File: config.mk
export PLATFORM = ihp-sg13g2
export DESIGN_NAME = multimode_ring_counter
export DESIGN_NICKNAME = d
export VERILOG_FILES = /design/src/rtl/multimode_ring_counter.sv
export SDC_FILE = /design/constraint.sdc
export NUM_CORES = 1
export LEC_CHECK = 0
export BUFFER_PORTS_ARGS = -buffer_cell sg13g2_buf_2
export CAP_MARGIN = 20
export CORE_AREA = 20 20 83 86
export CTS_BUF_LIST = sg13g2_buf_8
export DETAILED_ROUTE_END_ITERATION = 10
export DIE_AREA = 0 0 103 106
export GPL_TIMING_DRIVEN = 0
export PLACE_DENSITY_LB_ADDON = 0.12
export REMOVE_ABC_BUFFERS = 1
export SLEW_MARGIN = 20
export SYNTH_ARGS = -nofsm -noshare
export SYNTH_HDL_FRONTEND = slang
export SYNTH_SLANG_ARGS = --single-unit
File: constraint.sdc
create_clock -name clk -period 1.3 [get_ports clk]
set_input_delay 0.13 -clock clk [delete_from_list [all_inputs] [get_ports clk]]
set_output_delay 0.13 -clock clk [all_outputs]
set_load 0.01 [all_outputs]
File: src/rtl/multimode_ring_counter.sv
// Ring / Johnson / one-cold counter with load, direction and self-correction of illegal states.
// One-cycle registered latency on count/wrap/err; en gates stepping, no further backpressure.
module multimode_ring_counter #(
    parameter int WIDTH = 4
) (
    input  logic             clk,
    input  logic             reset,
    input  logic             en,
    input  logic             dir,
    input  logic [1:0]       mode,
    input  logic             load,
    input  logic [WIDTH-1:0] load_val,
    output logic [WIDTH-1:0] count,
    output logic             wrap,
    output logic             err
);

    localparam logic [1:0]       MODE_RING = 2'b00;
    localparam logic [1:0]       MODE_JOHN = 2'b01;
    localparam logic [1:0]       MODE_COLD = 2'b10;
    localparam logic [WIDTH-1:0] ONE       = {{(WIDTH-1){1'b0}}, 1'b1};

    logic [1:0]       mode_q, mode_d, mode_dec;
    logic [WIDTH-1:0] count_q, count_d;
    logic             wrap_q, wrap_d;
    logic             err_q, err_d;
    logic [WIDTH-1:0] stepped;

    function automatic logic [WIDTH-1:0] init_pat(input logic [1:0] m);
        case (m)
            MODE_JOHN: return '0;
            MODE_COLD: return {{(WIDTH-1){1'b1}}, 1'b0};
            default:   return ONE;
        endcase
    endfunction

    function automatic logic one_hot(input logic [WIDTH-1:0] v);
        return (v != '0) && ((v & (v - ONE)) == '0);
    endfunction

    // True for 0..01..1 (including all-zeros and all-ones).
    function automatic logic low_ones(input logic [WIDTH-1:0] v);
        return (v & (v + ONE)) == '0;
    endfunction

    function automatic logic is_legal(input logic [1:0] m, input logic [WIDTH-1:0] v);
        case (m)
            MODE_JOHN: return low_ones(v) || low_ones(~v);
            MODE_COLD: return one_hot(~v);
            default:   return one_hot(v);
        endcase
    endfunction

    function automatic logic [WIDTH-1:0] step(input logic [1:0] m, input logic d,
                                              input logic [WIDTH-1:0] v);
        if (m == MODE_JOHN) begin
            return d ? {~v[0], v[WIDTH-1:1]} : {v[WIDTH-2:0], ~v[WIDTH-1]};
        end
        return d ? {v[0], v[WIDTH-1:1]} : {v[WIDTH-2:0], v[WIDTH-1]};
    endfunction

    // Reserved encoding 11 runs as a plain ring counter.
    assign mode_dec = (mode == 2'b11) ? MODE_RING : mode;
    assign stepped  = step(mode_q, dir, count_q);

    always_comb begin
        mode_d  = mode_q;
        count_d = count_q;
        wrap_d  = 1'b0;
        err_d   = 1'b0;
        if (mode_dec != mode_q) begin
            mode_d  = mode_dec;
            count_d = init_pat(mode_dec);
        end else if (load) begin
            if (is_legal(mode_q, load_val)) begin
                count_d = load_val;
            end else begin
                count_d = init_pat(mode_q);
                err_d   = 1'b1;
            end
        end else if (!is_legal(mode_q, count_q)) begin
            count_d = init_pat(mode_q);
            err_d   = 1'b1;
        end else if (en) begin
            count_d = stepped;
            wrap_d  = (stepped == init_pat(mode_q));
        end
    end

    always_ff @(posedge clk or posedge reset) begin
        if (reset) begin
            mode_q  <= MODE_RING;
            count_q <= ONE;
            wrap_q  <= 1'b0;
            err_q   <= 1'b0;
        end else begin
            mode_q  <= mode_d;
            count_q <= count_d;
            wrap_q  <= wrap_d;
            err_q   <= err_d;
        end
    end

    always_comb begin
        count = count_q;
        wrap  = wrap_q;
        err   = err_q;
    end

endmodule

# Word-level counts from Yosys, hierarchy flattened
# Index checks and enable logic that the tools add are counted.
[word_totals] output_inout_bits=6 reg_bits=8 latchBits=0 ram_bits=0 elab_cells=81 n_memories=0 mem_bits_ro=0 input_bits=11
[op_classes] bitwise_logic=12 n_eq_ne=8 div=0 n_shift=0 mux=31 reduce_logical=18 n_mul=0 order_cmp=0 add_sub_neg=8
[op_table] operator="$mux 4" n=13
[op_table] operator="$and 4x4->4" n=8
[op_table] operator="$logic_not 4->1" n=8
[op_table] operator="$add 4x1->4 const B" n=4
[op_table] operator="$pmux 4 s2" n=2
[op_table] operator="$reduce_bool 4->1" n=4
[op_table] operator="$sub 4x1->4 const B" n=4
[op_table] operator="$mux 1" n=13
[op_table] operator="$not 4->4" n=2
[op_table] operator="$eq 2x2->1 const B" n=3
[op_table] operator="$eq 2x1->1 const B" n=2
[op_table] operator="$eq 4x4->1" n=1
[op_table] operator="$logic_and 1x1->1" n=4
[op_table] operator="$ne 4x4->1 const B" n=1
[op_table] operator="$pmux 1 s2" n=2
[op_table] operator="$logic_or 1x1->1" n=2
[op_table] operator="$mux 2" n=1
[op_table] operator="$ne 2x2->1" n=1
[op_table] operator="$not 1->1" n=2

# Longest topological paths before layout
[depth] depth_word=16 depth_mapped=8 mapped_depth_nobuf=7

# Worst setup path before layout
# Ideal clock, no wire load.
[synth_path] path_type="reg2reg" from="register mode_q[0]" to="register wrap_q (netlist: wrap)" required_ps=1165 n_path_buf=1 slack_ps=95 path_stages_with_launch=9 arrival_time_ps=1070 cell_sequence="dfrbpq_1 > buf_8 > nor2b_2 > xnor2_1 > o21ai_1 > nor4_1 > a22oi_1 > mux2_1 > nor4_2"
[synth_via] elab_chain_len=11 elab_cells_between_ends=18 cone_classes="eq/ne: 4; mux: 14"
[synth_lines] item="start: declaration" line="23" text="logic [1:0] mode_q, mode_d, mode_dec;"
[synth_lines] item="start signal: assignment" line="97" text="mode_q <= mode_d;"
[synth_lines] item="$eq 2x2->1 / $eq 2x1->1 (equally long branches)" line="30, 47, 56"
[synth_lines] item="$pmux 4 s2" line="30" text="case (m)"
[synth_lines] item="$mux 4" line="84" text="end else if (en) begin"
[synth_lines] item="$mux 4" line="81" text="end else if (!is_legal(mode_q, count_q)) begin"
[synth_lines] item="$mux 4" line="74" text="end else if (load) begin"
[synth_lines] item="$mux 4" line="71" text="if (mode_dec != mode_q) begin"
[synth_lines] item="$eq 4x4->1" line="86" text="wrap_d = (stepped == init_pat(mode_q));"
[synth_lines] item="$mux 1" line="84"
[synth_lines] item="$mux 1" line="81"
[synth_lines] item="$mux 1" line="74"
[synth_lines] item="$mux 1 *" line="71"
[synth_lines] item="via wrap_d" line="25" text="logic wrap_q, wrap_d;"
[synth_lines] item="end signal: assignment" line="99" text="wrap_q <= wrap_d;"
[synth_lines] item="end: declaration" line="25"
# Mark *: on every way through the listed nets, which the timed path passes. The rest lies on a longest branch. The select of a mux whose other input is x is not followed.
# A chain may end at the register's enable or synchronous reset.

# Worst setup path after layout
[layout_path] from="register count_q[3] (netlist: count[3])" to="register count_q[0] (netlist: count[0])"
[layout_via] elab_chain_len=11 elab_cells_between_ends=31 cone_classes="add/sub: 4; eq/ne: 1; mux: 11; bitwise: 6; reduce/logical: 9"
[layout_lines] item="start: declaration" line="24" text="logic [WIDTH-1:0] count_q, count_d;"
[layout_lines] item="start signal: assignment" line="98" text="count_q <= count_d;"
[layout_lines] item="$not 4->4" line="48, 49"
[layout_lines] item="$sub 4x1->4 / $add 4x1->4 (equally long branches)" line="38, 43"
[layout_lines] item="$and 4x4->4 (on tied branches)" line="38, 43"
[layout_lines] item="$logic_not 4->1 (on tied branches)" line="38, 43"
[layout_lines] item="$logic_and 1x1->1 / $logic_or 1x1->1 (equally long branches)" line="38, 48"
[layout_lines] item="$pmux 1 s2" line="47" text="case (m)"
[layout_lines] item="$mux 1" line="74"
[layout_lines] item="$mux 1" line="71"
[layout_lines] item="$mux 4" line="81"
[layout_lines] item="$mux 4" line="74"
[layout_lines] item="$mux 4" line="71"
# Parallel ways exist; a longest one is shown, timed or not. The select of a mux whose other input is x is not followed.

==> run_results.csv <==
group,metric,value,unit
worst_setup_path,crit_path_start_kind,"flop",
synthesis,synth_cell_types,28,
sta,maxSlewHeadroom,91.70,%
worst_setup_path,cp-end-kind,"flop",
worst_setup_path,criticalPathCategory,"reg -> reg",
synthesis,synthTopCellsByArea,"dfrbpq_1 21%, o21ai_1 10%, nand2_1 4.7%",
power_and_ir_drop,ir_drop,0.003671,V
global_routing,antenna_found_initial,0,
sta,grt_setup_unrepaired,"true",
worst_setup_path,slowest_delay,0.22,ns
synthesis,synthXorXnorAreaFrac,4.674,%
drt,drt_iter0_drc,83,
sta,worst-slew-pin-transition,0.2081,ns
drt,drt-metal2-wl,2009,µm
floorplanning,initial_utilization,49.38,%
drt,wl_per_cell,21.91,µm
worst_setup_path,crit_buf_inv,1,
power_and_ir_drop,p_int,757.7,µW
synthesis,yosys-top-cells-count,"21 x o21ai_1, 13 x inv_1, 12 x nand2_1, 11 x nor2_1",
floorplanning,core,3774,µm²
clock_tree,clkTransAtPathRegs,0.02,ns
clock_tree,clk_latency,0.12,ns
worst_setup_path,crit_top_cell,"nor2b_2",
sta,setup_slack,-0.002576,ns
floorplanning,die_h,106,µm
floorplanning,die_x,103,µm
clock_tree,cts_root_buf,"buf_8",
clock_tree,cts_made_buffers,3,
global_routing,grt_max_degree,9,
drt,dr_total_vias,1166,
worst_setup_path,cp_max_fo,8,
drt,vias_per_cell,6.372,
placement,placed_cells,165,
clock_tree,numClockSinks,8,
cells_and_area,utilization,58.94,%
global_routing,grt_pass1_wl,6465,µm
synthesis,yosys.area_share.simple,32.14,%
power_and_ir_drop,swShare,29.74,%
worst_setup_path,worst-endpoint-required,1.29,ns
sta,setup_violations,2,
synthesis,synthMuxAreaShare,4.967,%
drt,metal3_length,1823,µm
worst_setup_path,critPathArrivalTime,1.30,ns
drt,routed_wl,4010,µm
placement,routabilityCongestion,0.4987,
global_routing,grt_pass1_vias,1126,
cells_and_area,fin_nets,196,
sta,hold_ws,0.1722,ns
worst_hold_path,hold_path.class,"in -> reg",
synthesis,yosysMostFrequentCell,"o21ai_1",
drt,drc,0,
placement,portBuffers,16,
synthesis,synth_cells,149,
cells_and_area,n_antenna_cell,0,
worst_setup_path,slowest_stage,"nor2b_2",
sta,fin_crit_sh,100.2,%
global_routing,grt-ovfl-total,0,
sta,fin_skew,0.001539,ns
placement,postPlaceCellArea,1900,µm²
sta,fmax,767.7,MHz
placement,dp_hpwl,2955,µm
floorplanning,tapCellCount,0,
cells_and_area,layout.cells.non_filler,183,
sta,drv_fanout,0,
power_and_ir_drop,combPwrFrac,41.4,%
synthesis,synth_top_area_cell,"dfrbpq_1",
sta,hold_viol_final,0,
cells_and_area,drive_gt1_share,25.68,%
cells_and_area,area_growth,19.38,%
worst_setup_path,crit_chain,"buf_4 > nor2b_2 > nor2_1 > a221oi_1 > nor2b_2 > nor4_2 > or2_1 > o21ai_1",
drt,wl_metal4,176,µm
run_status,violations,"setup timing",
synthesis,synth-seq-cells,8,
power_and_ir_drop,power.switching,320.8,µW
synthesis,synth_seq_area_share,21.03,%
clock_tree,htree_levels,1,
synthesis,synth_flop_cell,"dfrbpq_1",
sta,tns,-0.002717,ns
power_and_ir_drop,power.leakage,0.1093,µW
power_and_ir_drop,power_frac_clock,21.5,%
power_and_ir_drop,cellPowerDensity,484.9,nW/µm²
flow_run,drv_cap,0,
clock_tree,cts_max_path_buffers,2,
synthesis,yosys_warnings,1,
floorplanning,dieArea,10920,µm²
floorplanning,placementRows,16,
worst_setup_path,crit_family,"simple AND/OR/NAND/NOR gates",
sta,slew_viol_final,0,
drt,drtAntennaViolNets,0,
clock_tree,cts_tree,"built",
global_routing,grt_usage,5.192,%
synthesis,syn_area,1863,µm²
sta,min_period,1.303,ns
floorplanning,ios,17,
drt,first_pass_iters,4,
synthesis,netlist.area_leader.share,21.03,%
power_and_ir_drop,p_seq_share,37.1,%
synthesis,avgSynthCellArea,12.51,µm²
cells_and_area,post-route-cell-area,2224,µm²
synthesis,synth_comb_area_leader,"simple AND/OR/NAND/NOR gates",
run_status,status,"finished with violations",
synthesis,synth_compound_area_share,23.26,%
-- cell usage in the layout (no fill, tap or decap) --
cell type and count:
buf_8 7, or2_1 3, and2_1 5, mux2_1 4
buf_2 17, dfrbpq_2 4, xor2_1 1, nor2_2 2
nor2b_2 5, a21oi_1 5, mux2_2 1, a21o_1 4
nor2b_1 6, nor3_1 4, o21ai_1 21, buf_1 19
a21oi_2 1, nor2_1 9, a22oi_1 6, nand3b_1 3
dfrbpq_1 4, nor4_2 4, a221oi_1 5, nand3_1 4
inv_2 1, nor4_1 2, nor3_2 1, nand2b_1 2
buf_4 2, nand2b_2 2, xnor2_1 5, inv_1 12
nand2_1 12
-- cell families (layout without fill, tap and decap cells) --
kind of cell	Yosys count	after routing
flip-flops	8	8
XOR/XNOR	6	6
AND/OR/NAND/NOR	64	64
AO/OA/AOI/OAI	42	42
buffers and inverters	24	58
multiplexers	5	5
-- power groups by stage --
stage / Combinational (µW) / Clock [µW] / Sequential [µW]
floorplan: 235 / 0 / 408
CTS: 402 / 234 / 398
finish: 446 / 232 / 400
global route: 486 / 249 / 402
detailed placement: 361 / 0 / 394
global placement: 323 / 0 / 416
-- registers in the layout, indices dropped and copies added (netlist names) --
register,cells
count,4
wrap,1
mode_q,2
err,1
-- what timing repair did --
| action | in CTS | in global routing |
|---|---|---|
| hold buffers | 0 | 0 |
| cloned | 0 | 0 |
| setup buffers | 7 | 8 |
| gates resized for setup | 18 | 11 |
| pin swaps | 3 | 10 |
| setup endpoints to repair | 6 | 6 |
-- metal layers --
| layer | global-route usage [%] | vias to the layer above | part of all wire (%) |
|---|---|---|---|
| Metal3 | 7.735 | 39 | 45 |
| Metal5 | 0 | - | 0 |
| Metal1 | - | 591 | - |
| Metal2 | 13.98 | 536 | 50 |
| Metal4 | 0 | 0 | 4.4 |
-- final cells by class --
cell class | instances | area (µm²)
inverter | 13 | 72.58
timing repair buffer | 42 | 415.5
fill | 216 | 1550
clock buffer | 3 | 70.76
sequential | 8 | 399.2
multi-input combinational | 117 | 1266
-- through the flow --
step / setup WS (ns) / total power [µW]
4_1_cts: -0.001671 / 1035
3_5_place_dp: -0.2602 / 754.9
5_1_grt: -0.1087 / 1137
3_3_place_gp: -0.1651 / 738.9
6_report: -0.002576 / 1079
2_1_floorplan: 0.01784 / 643.1
-- final timing paths --
kind	from	to	slack [ns]	cells after the start
min in group asynchronous	reset	mode_q[1]	0.38	2
max in group asynchronous	reset	count[1]	0.90	2
worst max-delay path	count[3]	count[0]	-0.003	8
worst min register to register	count[0]	count[0]	0.35	2
worst max register to register	count[3]	count[0]	-0.003	8
worst min-delay path	mode[1]	mode_q[0]	0.17	2
No activity file was read; power rests on OpenSTA's default activity.
